<file path="config.mk">
export PLATFORM = ihp-sg13g2
export DESIGN_NAME = alu_sequencer
export DESIGN_NICKNAME = d
export VERILOG_FILES = /design/src/rtl/alu_pkg.sv /design/src/rtl/alu_cmd_fifo.sv /design/src/rtl/alu_sequencer.sv
export SDC_FILE = /design/constraint.sdc
export NUM_CORES = 1
export LEC_CHECK = 0
export BUFFER_PORTS_ARGS = -buffer_cell sg13g2_buf_4
export CAP_MARGIN = 20
export CORE_ASPECT_RATIO = 0.8
export CORE_MARGIN = 20
export CORE_UTILIZATION = 40
export CTS_CLUSTER_SIZE = 6
export DETAILED_ROUTE_END_ITERATION = 8
export GPL_ROUTABILITY_DRIVEN = 0
export GPL_TIMING_DRIVEN = 0
export PLACE_DENSITY_LB_ADDON = 0.05
export SLEW_MARGIN = 20
export SYNTH_ARGS = -nofsm -noshare
export SYNTH_HDL_FRONTEND = slang
export SYNTH_SLANG_ARGS = --single-unit
</file>
<file path="constraint.sdc">
create_clock -name clk -period 1.7 [get_ports clk]
set_clock_uncertainty 0.2 [all_clocks]
set_input_delay 0.34 -clock clk [delete_from_list [all_inputs] [get_ports clk]]
set_output_delay 0.34 -clock clk [all_outputs]
set_load 0.01 [all_outputs]
</file>
<file path="src/rtl/alu_pkg.sv">
// Shared opcode table, sequencer FSM encoding and command layout for the ALU path.
// Latency: none (declarations only).
// Backpressure: n/a.
package alu_pkg;

    localparam logic [3:0] OP_ADD  = 4'b0000;
    localparam logic [3:0] OP_SUB  = 4'b0001;
    localparam logic [3:0] OP_MUL  = 4'b0010;
    localparam logic [3:0] OP_DIV  = 4'b0011;
    localparam logic [3:0] OP_ADDA = 4'b0100;
    localparam logic [3:0] OP_MULA = 4'b0101;
    localparam logic [3:0] OP_MAC  = 4'b0110;
    localparam logic [3:0] OP_ROL  = 4'b0111;
    localparam logic [3:0] OP_ROR  = 4'b1000;
    localparam logic [3:0] OP_AND  = 4'b1001;
    localparam logic [3:0] OP_OR   = 4'b1010;
    localparam logic [3:0] OP_XOR  = 4'b1011;
    localparam logic [3:0] OP_NAND = 4'b1100;
    localparam logic [3:0] OP_ETH  = 4'b1101;
    localparam logic [3:0] OP_GTH  = 4'b1110;
    localparam logic [3:0] OP_LTH  = 4'b1111;

    // Sequencer FSM encoding.
    typedef enum logic [1:0] {
        ST_IDLE  = 2'd0,
        ST_ISSUE = 2'd1,
        ST_WAIT  = 2'd2,
        ST_RESP  = 2'd3
    } seq_state_t;

    // One queued command: 4-bit opcode plus two 8-bit operands (20 bits).
    typedef struct packed {
        logic [3:0] opcode;
        logic [7:0] a;
        logic [7:0] b;
    } cmd_t;

    localparam int CMD_W = $bits(cmd_t);

    // Opcodes that modify the ALU's internal accumulator when sampled.
    function automatic logic is_accum_op(input logic [3:0] op);
        return (op == OP_ADDA) || (op == OP_MULA) || (op == OP_MAC);
    endfunction

endpackage

</file>
<file path="src/rtl/alu_cmd_fifo.sv">
// Command queue: synchronous FIFO with flush, power-of-two DEPTH entries of WIDTH bits.
// Latency: written entry is visible at the read port one cycle after the push edge.
// Backpressure: full blocks pushes (no overwrite); empty blocks pops; flush beats a same-edge push.
//
// Ports: clk, rst_n (async, active-low); wr_vld/wr_dat push side; rd_vld pop request,
//        rd_dat head entry; flush discards all entries; full/empty status.
module alu_cmd_fifo #(
    parameter int WIDTH = 20,
    parameter int DEPTH = 4
) (
    input  logic             clk,
    input  logic             rst_n,
    input  logic             wr_vld,
    input  logic [WIDTH-1:0] wr_dat,
    input  logic             rd_vld,
    output logic [WIDTH-1:0] rd_dat,
    input  logic             flush,
    output logic             full,
    output logic             empty
);

    localparam int AW = (DEPTH > 1) ? $clog2(DEPTH) : 1;
    localparam logic [AW:0] FULL_CNT = (AW + 1)'(DEPTH);

    logic [WIDTH-1:0] mem [DEPTH];
    logic [AW-1:0]    wr_ptr;
    logic [AW-1:0]    rd_ptr;
    logic [AW:0]      count;
    logic             do_push;
    logic             do_pop;

    assign full    = (count == FULL_CNT);
    assign empty   = (count == '0);
    assign do_push = wr_vld && !full;
    assign do_pop  = rd_vld && !empty;
    assign rd_dat  = mem[rd_ptr];

    // Pointers wrap naturally because DEPTH is a power of two.
    always_ff @(posedge clk or negedge rst_n) begin
        if (!rst_n) begin
            wr_ptr <= '0;
            rd_ptr <= '0;
            count  <= '0;
        end else if (flush) begin
            wr_ptr <= '0;
            rd_ptr <= '0;
            count  <= '0;
        end else begin
            if (do_push) begin
                wr_ptr <= wr_ptr + 1'b1;
            end
            if (do_pop) begin
                rd_ptr <= rd_ptr + 1'b1;
            end
            count <= count + {{AW{1'b0}}, do_push} - {{AW{1'b0}}, do_pop};
        end
    end

    // Storage needs no reset: occupancy alone decides what is valid.
    always_ff @(posedge clk) begin
        if (do_push && !flush) begin
            mem[wr_ptr] <= wr_dat;
        end
    end

endmodule

</file>
<file path="src/rtl/alu_sequencer.sv">
// Queues ALU commands and issues them one at a time to an external ALU, returning each result.
// Latency: command into empty queue at edge E0 -> rsp_valid after edge E(2+ALU_LATENCY).
// Backpressure: cmd_ready = queue not full; RESP holds its result until rsp_ready, stalling issue.
//
// Ports: clk, rst_n (async, active-low);
//        cmd_valid/cmd_ready/cmd_opcode/cmd_a/cmd_b  command input;
//        flush                                        drop queued, unissued commands;
//        alu_a/alu_b/alu_opcode -> ALU, alu_out <- ALU;
//        rsp_valid/rsp_ready/rsp_data/rsp_opcode     result output;
//        busy                                         queue non-empty or command in flight.
module alu_sequencer
    import alu_pkg::*;
#(
    parameter int unsigned FIFO_DEPTH  = 4,
    parameter int unsigned ALU_LATENCY = 1,
    parameter logic [3:0]  IDLE_OPCODE = OP_AND
) (
    input  logic       clk,
    input  logic       rst_n,
    input  logic       cmd_valid,
    output logic       cmd_ready,
    input  logic [3:0] cmd_opcode,
    input  logic [7:0] cmd_a,
    input  logic [7:0] cmd_b,
    input  logic       flush,
    output logic [7:0] alu_a,
    output logic [7:0] alu_b,
    output logic [3:0] alu_opcode,
    input  logic [7:0] alu_out,
    output logic       rsp_valid,
    input  logic       rsp_ready,
    output logic [7:0] rsp_data,
    output logic [3:0] rsp_opcode,
    output logic       busy
);

    localparam logic [2:0] WAIT_LAST = 3'(ALU_LATENCY - 1);

    seq_state_t state_q;
    seq_state_t state_d;
    logic [2:0] wait_cnt_q;
    logic [2:0] wait_cnt_d;

    // Low in reset and for the first edge after release so the queue never
    // takes a command while the rest of the block is still coming out of reset.
    logic       run_q;

    logic             fifo_full;
    logic             fifo_empty;
    logic             fifo_pop;
    logic             fifo_push;
    logic [CMD_W-1:0] fifo_rd_dat;
    cmd_t             in_cmd;
    cmd_t             head;

    logic             head_avail;
    logic             issue;
    logic             capture;

    logic [7:0] alu_a_q;
    logic [7:0] alu_b_q;
    logic [3:0] alu_op_q;
    logic [3:0] cur_op_q;
    logic [7:0] rsp_data_q;
    logic [3:0] rsp_op_q;

    assign in_cmd    = '{opcode: cmd_opcode, a: cmd_a, b: cmd_b};
    assign head      = cmd_t'(fifo_rd_dat);
    assign cmd_ready = run_q && !fifo_full;
    assign fifo_push = cmd_valid && cmd_ready;

    alu_cmd_fifo #(
        .WIDTH (CMD_W),
        .DEPTH (FIFO_DEPTH)
    ) u_cmd_fifo (
        .clk    (clk),
        .rst_n  (rst_n),
        .wr_vld (fifo_push),
        .wr_dat (in_cmd),
        .rd_vld (fifo_pop),
        .rd_dat (fifo_rd_dat),
        .flush  (flush),
        .full   (fifo_full),
        .empty  (fifo_empty)
    );

    // A flush on this edge empties the queue, so the head is not issuable.
    assign head_avail = !fifo_empty && !flush;

    always_comb begin
        state_d    = state_q;
        wait_cnt_d = wait_cnt_q;
        fifo_pop   = 1'b0;
        issue      = 1'b0;
        capture    = 1'b0;
        unique case (state_q)
            ST_IDLE: begin
                if (head_avail) begin
                    fifo_pop = 1'b1;
                    issue    = 1'b1;
                    state_d  = ST_ISSUE;
                end
            end
            ST_ISSUE: begin
                // Single cycle: the ALU sees this command on exactly one edge.
                state_d    = ST_WAIT;
                wait_cnt_d = '0;
            end
            ST_WAIT: begin
                if (wait_cnt_q == WAIT_LAST) begin
                    capture    = 1'b1;
                    state_d    = ST_RESP;
                    wait_cnt_d = '0;
                end else begin
                    wait_cnt_d = wait_cnt_q + 3'd1;
                end
            end
            ST_RESP: begin
                if (rsp_ready) begin
                    if (head_avail) begin
                        fifo_pop = 1'b1;
                        issue    = 1'b1;
                        state_d  = ST_ISSUE;
                    end else begin
                        state_d = ST_IDLE;
                    end
                end
            end
            default: begin
                state_d = ST_IDLE;
            end
        endcase
    end

    always_ff @(posedge clk or negedge rst_n) begin
        if (!rst_n) begin
            state_q    <= ST_IDLE;
            wait_cnt_q <= '0;
            run_q      <= 1'b0;
        end else begin
            state_q    <= state_d;
            wait_cnt_q <= wait_cnt_d;
            run_q      <= 1'b1;
        end
    end

    // ALU drive registers: loaded only for the ISSUE cycle, otherwise parked
    // on the non-accumulating idle opcode with zero operands.
    always_ff @(posedge clk or negedge rst_n) begin
        if (!rst_n) begin
            alu_a_q  <= 8'h00;
            alu_b_q  <= 8'h00;
            alu_op_q <= IDLE_OPCODE;
            cur_op_q <= 4'h0;
        end else if (issue) begin
            alu_a_q  <= head.a;
            alu_b_q  <= head.b;
            alu_op_q <= head.opcode;
            cur_op_q <= head.opcode;
        end else begin
            alu_a_q  <= 8'h00;
            alu_b_q  <= 8'h00;
            alu_op_q <= IDLE_OPCODE;
        end
    end

    // Result registers change only on capture, so they are stable through RESP.
    always_ff @(posedge clk or negedge rst_n) begin
        if (!rst_n) begin
            rsp_data_q <= 8'h00;
            rsp_op_q   <= 4'h0;
        end else if (capture) begin
            rsp_data_q <= alu_out;
            rsp_op_q   <= cur_op_q;
        end
    end

    assign alu_a      = alu_a_q;
    assign alu_b      = alu_b_q;
    assign alu_opcode = alu_op_q;
    assign rsp_valid  = (state_q == ST_RESP);
    assign rsp_data   = rsp_data_q;
    assign rsp_opcode = rsp_op_q;
    assign busy       = !fifo_empty || (state_q != ST_IDLE);

endmodule

</file>
# After elaboration in Yosys (flattened, before gate mapping)
# Memory sizes are Yosys's and may differ from the RTL's.
# Cells that the tools add are included.
[word_totals]
reg_bits = 49
ram_bits = 80
inputBits = 33
output_inout_bits = 35
word_cells = 65
mem_count = 1
[classes]
add_sub_neg = 5
eq_ne = 7
mux = 22
reduce_logical = 18
[mem_list]
columns = ["name", "words", "word_bits", "rd", "rd_clocked_by_memory_dff", "wr", "line", "source"]
rows = [
  ["u_cmd_fifo.mem", 4, 20, 1, 0, 1, "alu_cmd_fifo.sv:25", "logic [WIDTH-1:0] mem [DEPTH];"],
]
[ops]
columns = ["op", "count"]
rows = [
  ["$mux 8", 2],
  ["$mux 2", 7],
  ["$pmux 2 s4", 1],
  ["$reduce_bool 2->1", 4],
  ["$mux 1", 7],
  ["$logic_and 1x1->1", 6],
  ["$logic_not 3->1", 2],
  ["$mux 3", 2],
  ["$pmux 3 s2", 1],
  ["$add 2x1->2 const B", 2],
  ["$eq 2x2->1 const B", 2],
  ["$mux 4", 1],
  ["$ne 2x2->1 const B", 2],
  ["$add 3x1->3", 1],
  ["$add 3x1->3 const B", 1],
  ["$eq 3x3->1 const B", 1],
  ["$logic_not 1->1", 3],
  ["$reduce_and 3->1", 1],
  ["$sub 3x1->3", 1],
  ["$eq 2x1->1 const B", 1],
  ["$logic_not 2->1", 1],
  ["$ne 2x1->1 const B", 1],
  ["$pmux 1 s2", 1],
  ["$logic_or 1x1->1", 1],
]

# Logic depth before layout (Yosys ltp)
[depth]
depth_word = 9
depth_mapped = 7
ltp_nobuf = 5

# Hierarchy
# From an unflattened synthesis, not the netlist that was laid out.
[unflattened]
hier_cells = 396
area_unflattened_um2 = 10309.3
[modules_own_cells]
columns = ["mod", "instances", "cells_each", "area_each_um2", "seq_area_each_um2"]
rows = [
  ["alu_cmd_fifo", 1, 250, 7128.7, 4262.0],
  ["alu_sequencer", 1, 146, 3180.6, 2057.5],
]

# Least setup slack after synthesis
# No wires, ideal clock.
[synth_timing]
kind = "input port to flip-flop"
start = "input rsp_ready"
end = "register cur_op_q[2]"
setup_ns = 0.117
t_arrival_ns = 0.995
required_time_ns = 1.383
path_slack_ns = 0.388
cell_stages = 6
path_buffers = 2
path_cell_list = "nand3_1 -> buf_4 -> a221oi_1 -> buf_8 -> and2_2 -> a21o_1"
[synth_between]
elab_chain_cells = 2
[synth_rtl]
columns = ["item", "line", "source"]
rows = [
  ["start: declaration", "alu_sequencer.sv:31", "input logic rsp_ready,"],
  ["$mux 1", "alu_sequencer.sv:119", "if (rsp_ready) begin"],
  ["$pmux 1 s2", "alu_sequencer.sv:96", "unique case (state_q)"],
  ["end signal: assignment", "alu_sequencer.sv:159", "cur_op_q <= head.opcode;"],
  ["end: declaration", "alu_sequencer.sv:63", "logic [3:0] cur_op_q;"],
]
# Every way passes these cells.
# A chain may end at the register's enable or synchronous reset.

# Worst setup path after layout
[layout_timing]
start = "register u_cmd_fifo.count[0]"
end = "memory u_cmd_fifo.mem[3][2]"
[layout_between]
elab_chain_cells = 8
[layout_rtl]
columns = ["item", "line", "source"]
rows = [
  ["start: declaration", "alu_cmd_fifo.sv:28", "logic [AW:0] count;"],
  ["start signal: assignment", "alu_cmd_fifo.sv:55", "count <= count + {{AW{1'b0}}, do_push} - {{AW{1'b0}}, do_pop};"],
  ["$eq 3x3->1 *", "alu_cmd_fifo.sv:32", "assign full = (count == FULL_CNT);"],
  ["$logic_not 1->1 *", "alu_cmd_fifo.sv:34, alu_sequencer.sv:69", ""],
  ["$logic_and 1x1->1", "alu_sequencer.sv:69", "assign cmd_ready = run_q && !fifo_full;"],
  ["$logic_and 1x1->1", "alu_sequencer.sv:70", "assign fifo_push = cmd_valid && cmd_ready;"],
  ["$logic_and 1x1->1 *", "alu_cmd_fifo.sv:34", "assign do_push = wr_vld && !full;"],
  ["$logic_and 1x1->1 *", "alu_cmd_fifo.sv:61", "if (do_push && !flush) begin"],
  ["$mux 1 *", "alu_cmd_fifo.sv:61", ""],
  ["$mux 1 (implied by the code) *", "alu_cmd_fifo.sv:62", "mem[wr_ptr] <= wr_dat;"],
  ["end: declaration", "alu_cmd_fifo.sv:25", ""],
]
# Every way passes the cells marked *; elsewhere a longest branch is shown, timed or not.

==> run_results.csv <==
group,metric,value,unit
status,status,"finished, violations left",
status,violations,"fanout limit",
logic_synthesis,ys_ff_latch,129,
drt,wl_per_cell,29.0,µm
sta,final_hold_viol_count,0,
sta,worst_pin_slew,0.436,ns
global_route,grt_max_degree,17,
hold_path,hold_start,"flush",
die,core-area,0.0249,mm²
die,io_pins,68,
global_route,overflow,0,
global_route,grt_pass1_wl,28.4,mm
power_and_ir_drop,p_per_area,741,mW/mm²
drt,drc,0,
drt,first_pass_iters,4,
global_route,track_usage,0.0643,
global_route,grt_pass1_vias,4042,
placed_design,pre_cts_ws,-0.419,ns
die,chipHeight,183,µm
sta,fin_crit,1.59,ns
logic_synthesis,synthFlopType,"dfrbpq_1",
sta,max_freq,627,MHz
clock_tree,clk_pin_slew,0.02,ns
drt,first_iter_violations,90,
sta,rsz0062_at_grt,"no",
drt,wl_metal3,8.44,mm
worst_setup_path,crit_arrival,1.64,ns
worst_setup_path,worstReg2RegEnd,"u_cmd_fifo.mem[3][2]$_DFFE_PP_",
die,die-area,0.0399,mm²
clock_tree,cts.sinks,129,
layout,fin_area,0.0140,mm²
run,cap_violations,0,
logic_synthesis,synth_top_area_frac,0.622,
sta,drv_fanout,1,
logic_synthesis,seq_area_frac_synth,0.622,
placed_design,place_area,0.0119,mm²
logic_synthesis,yosysTopAreaCell,"dfrbpq_1",
placed_design,post-dp-hpwl,13.3,mm
die,tap_cells,0,
drt,wl_metal2,9.83,mm
worst_setup_path,critPathRequiredTime,1.75,ns
sta,fin_ws,0.106,ns
layout,drive_gt1_frac,0.242,
hold_path,min_to,"u_cmd_fifo.rd_ptr[0]$_DFFE_PN0P_",
worst_setup_path,reg2reg_depth,8,
layout,synthToLayoutAreaGrowth,37.2,%
logic_synthesis,synth_area_per_cell,26.6,µm²
die,start_util,0.408,
drt,detail_route.vias_per_cell,5.55,
drt,drtAntennaViolNets,0,
logic_synthesis,yosysWarnings,1,
logic_synthesis,synth_area_leaders,"dfrbpq_1, mux2_1, mux4_1",
worst_setup_path,end_kind,"flop",
clock_tree,cts_tree,"done",
power_and_ir_drop,ir_worst_vdd,8.54,mV
clock_tree,cts_buffer_depth,3,
sta,max_slew_margin,0.826,
die,rows,37,
worst_setup_path,critPathMaxFanout,8,
clock_tree,cts.htree.levels,5,
drt,dr_total_vias,3529,
drt,wl_metal4,150,µm
clock_tree,numCtsBuffers,49,
logic_synthesis,synth_cells,382,
sta,slew_violations,0,
placed_design,io_buffers,67,
sta,fin_crit_sh,0.938,
sta,setup_viol_count_final,0,
clock_tree,clock_latency,0.37,ns
layout,fill_cells,1259,
hold_path,hp-class,"in -> reg",
clock_tree,cts_root_buf,"buf_8",
global_route,antenna_found_initial,0,
worst_setup_path,r2r_slack,0.11,ns
drt,routed.top_layer,"Metal4",
logic_synthesis,syn_area,0.0102,mm²
worst_setup_path,reg2reg_from,"u_cmd_fifo.count[0]$_DFF_PN0_",
layout,diodes,0,
layout,nets,670,
worst_setup_path,startpoint_type,"flop",
worst_setup_path,worstSetupPathType,"reg -> reg",
die,die_w,218,µm
power_and_ir_drop,p_leak,807,nW
drt,totalWireLength,18.4,mm
logic_synthesis,ys_types,32,
hold_path,holdPathStages,3,
==> cells in the final DEF (no fill, tap or decap), types with 11 or more instances in the layout <==
cell type        n
nand2_1         11
buf_16          17
inv_1           12
mux4_1          20
dlygate4sd3_1   28
buf_1           25
a21oi_1         12
buf_4           80
and2_1          19
buf_2           14
dfrbpq_1       128
tiehi           81
mux2_1          96
buf_8           36
==> power by group <==
| group | total, W | internal [W] | switching [W] |
|---|---|---|---|
| combinational | 0.00138 | 0.000883 | 0.000495 |
| clock | 0.00390 | 0.00279 | 0.00111 |
| sequential | 0.00507 | 0.00488 | 0.000185 |
| total | 0.0103 | 0.00855 | 0.00180 |
==> worst max-delay path by stage <==
stage | cells past startpoint | end | slack [ns] | startpoint
2_1_floorplan | 6 | cur_op_q[2]$_DFFE_PN0P_ | 0.39 | rsp_ready
3_3_place_gp | 7 | alu_a[1]$_DFF_PN0_ | 0.14 | rsp_ready
3_5_place_dp | 10 | alu_a[1]$_DFF_PN0_ | -0.42 | state_q[1]$_DFFE_PN0P_
4_1_cts | 5 | busy | 0.002 | u_cmd_fifo.count[0]$_DFF_PN0_
5_1_grt | 11 | alu_a[1]$_DFF_PN0_ | 0.0006 | state_q[1]$_DFFE_PN0P_
6_report | 8 | u_cmd_fifo.mem[3][2]$_DFFE_PP_ | 0.11 | u_cmd_fifo.count[0]$_DFF_PN0_
==> per-stage QoR <==
| stage | total power (W) | util | setup TNS, ns | std cells | hold slack [ns] |
|---|---|---|---|---|---|
| 6_report | 0.0103 | 0.560 | 0 | 636 | 0.0197 |
| 5_1_grt | 0.0107 | 0.560 | 0 | 636 | 0.0160 |
| 3_5_place_dp | 0.00643 | 0.479 | -9.13 | 557 | 0.103 |
| 3_3_place_gp | 0.00637 | 0.471 | 0 | 529 | 0.0990 |
| 4_1_cts | 0.0104 | 0.559 | 0 | 636 | 0.0127 |
| 2_1_floorplan | 0.00592 | - | 0 | 462 | 0.0909 |
==> cell type report <==
cell class                 instances  area, µm²  area share
multi-input combinational        214       3430       0.246
inverter                          11       59.9     0.00429
clock inverter                     1       5.44    0.000390
sequential                       129       6320       0.453
timing repair buffer             124       1680       0.121
tie                               81        588      0.0421
clock buffer                      49       1500       0.108
buffer                            27        361      0.0259
==> what timing repair did <==
action | in CTS | in global routing
gates cloned | 0 | 0
setup buffers | 1 | 0
gates resized for setup | 9 | 6
hold buffers | 28 | 0
setup endpoints to repair | 35 | 75
pin swaps | 1 | 1
hold endpoints to repair | 88 | 0
==> synth_stat cells (all sizes together), types with 6 or more instances <==
master,instances
nor2,11
o21ai,7
buf,27
mux4,20
nand3,6
mux2,96
nand2,11
nor3,9
inv,11
and2,20
dfrbpq,129
a21oi,13
==> cells by family (layout without fill, tap and decap cells) <==
logic type,after synthesis,after routing,share of synthesized area
AOI/OAI and AO/OA,27,27,0.0275
xor gates and xnor gates,2,2,0.00286
buffers and inverters,38,212,0.0414
DFF,129,129,0.622
muxes,116,116,0.246
other,1,81,0.000714
and+or+nand+nor,69,69,0.0598
==> sequential cells by signal, indices dropped and copies added, names as in the netlist <==
signal and cells:
alu_a 8, u_cmd_fifo.count 3, u_cmd_fifo.rd_ptr 2, rsp_opcode 4
wait_cnt_q 3, u_cmd_fifo.mem 80, alu_b 8, rsp_data 8
state_q 2, u_cmd_fifo.wr_ptr 2, alu_opcode 4, run_q 1
cur_op_q 4
==> routing by layer <==
layer	vias up	global-route usage
Metal2	1586	0.153
Metal5	-	0
Metal1	1917	-
Metal3	26	0.109
Metal4	0	0
==> critical path: stages (launching register included) <==
cell      delay (ns)
dfrbpq_1        0.16
buf_4           0.07
buf_2           0.12
nor2_2          0.11
a21oi_2         0.10
nand3_1         0.09
buf_4           0.13
buf_1           0.27
mux2_1          0.23
No activity file was read; power rests on OpenSTA's default activity.
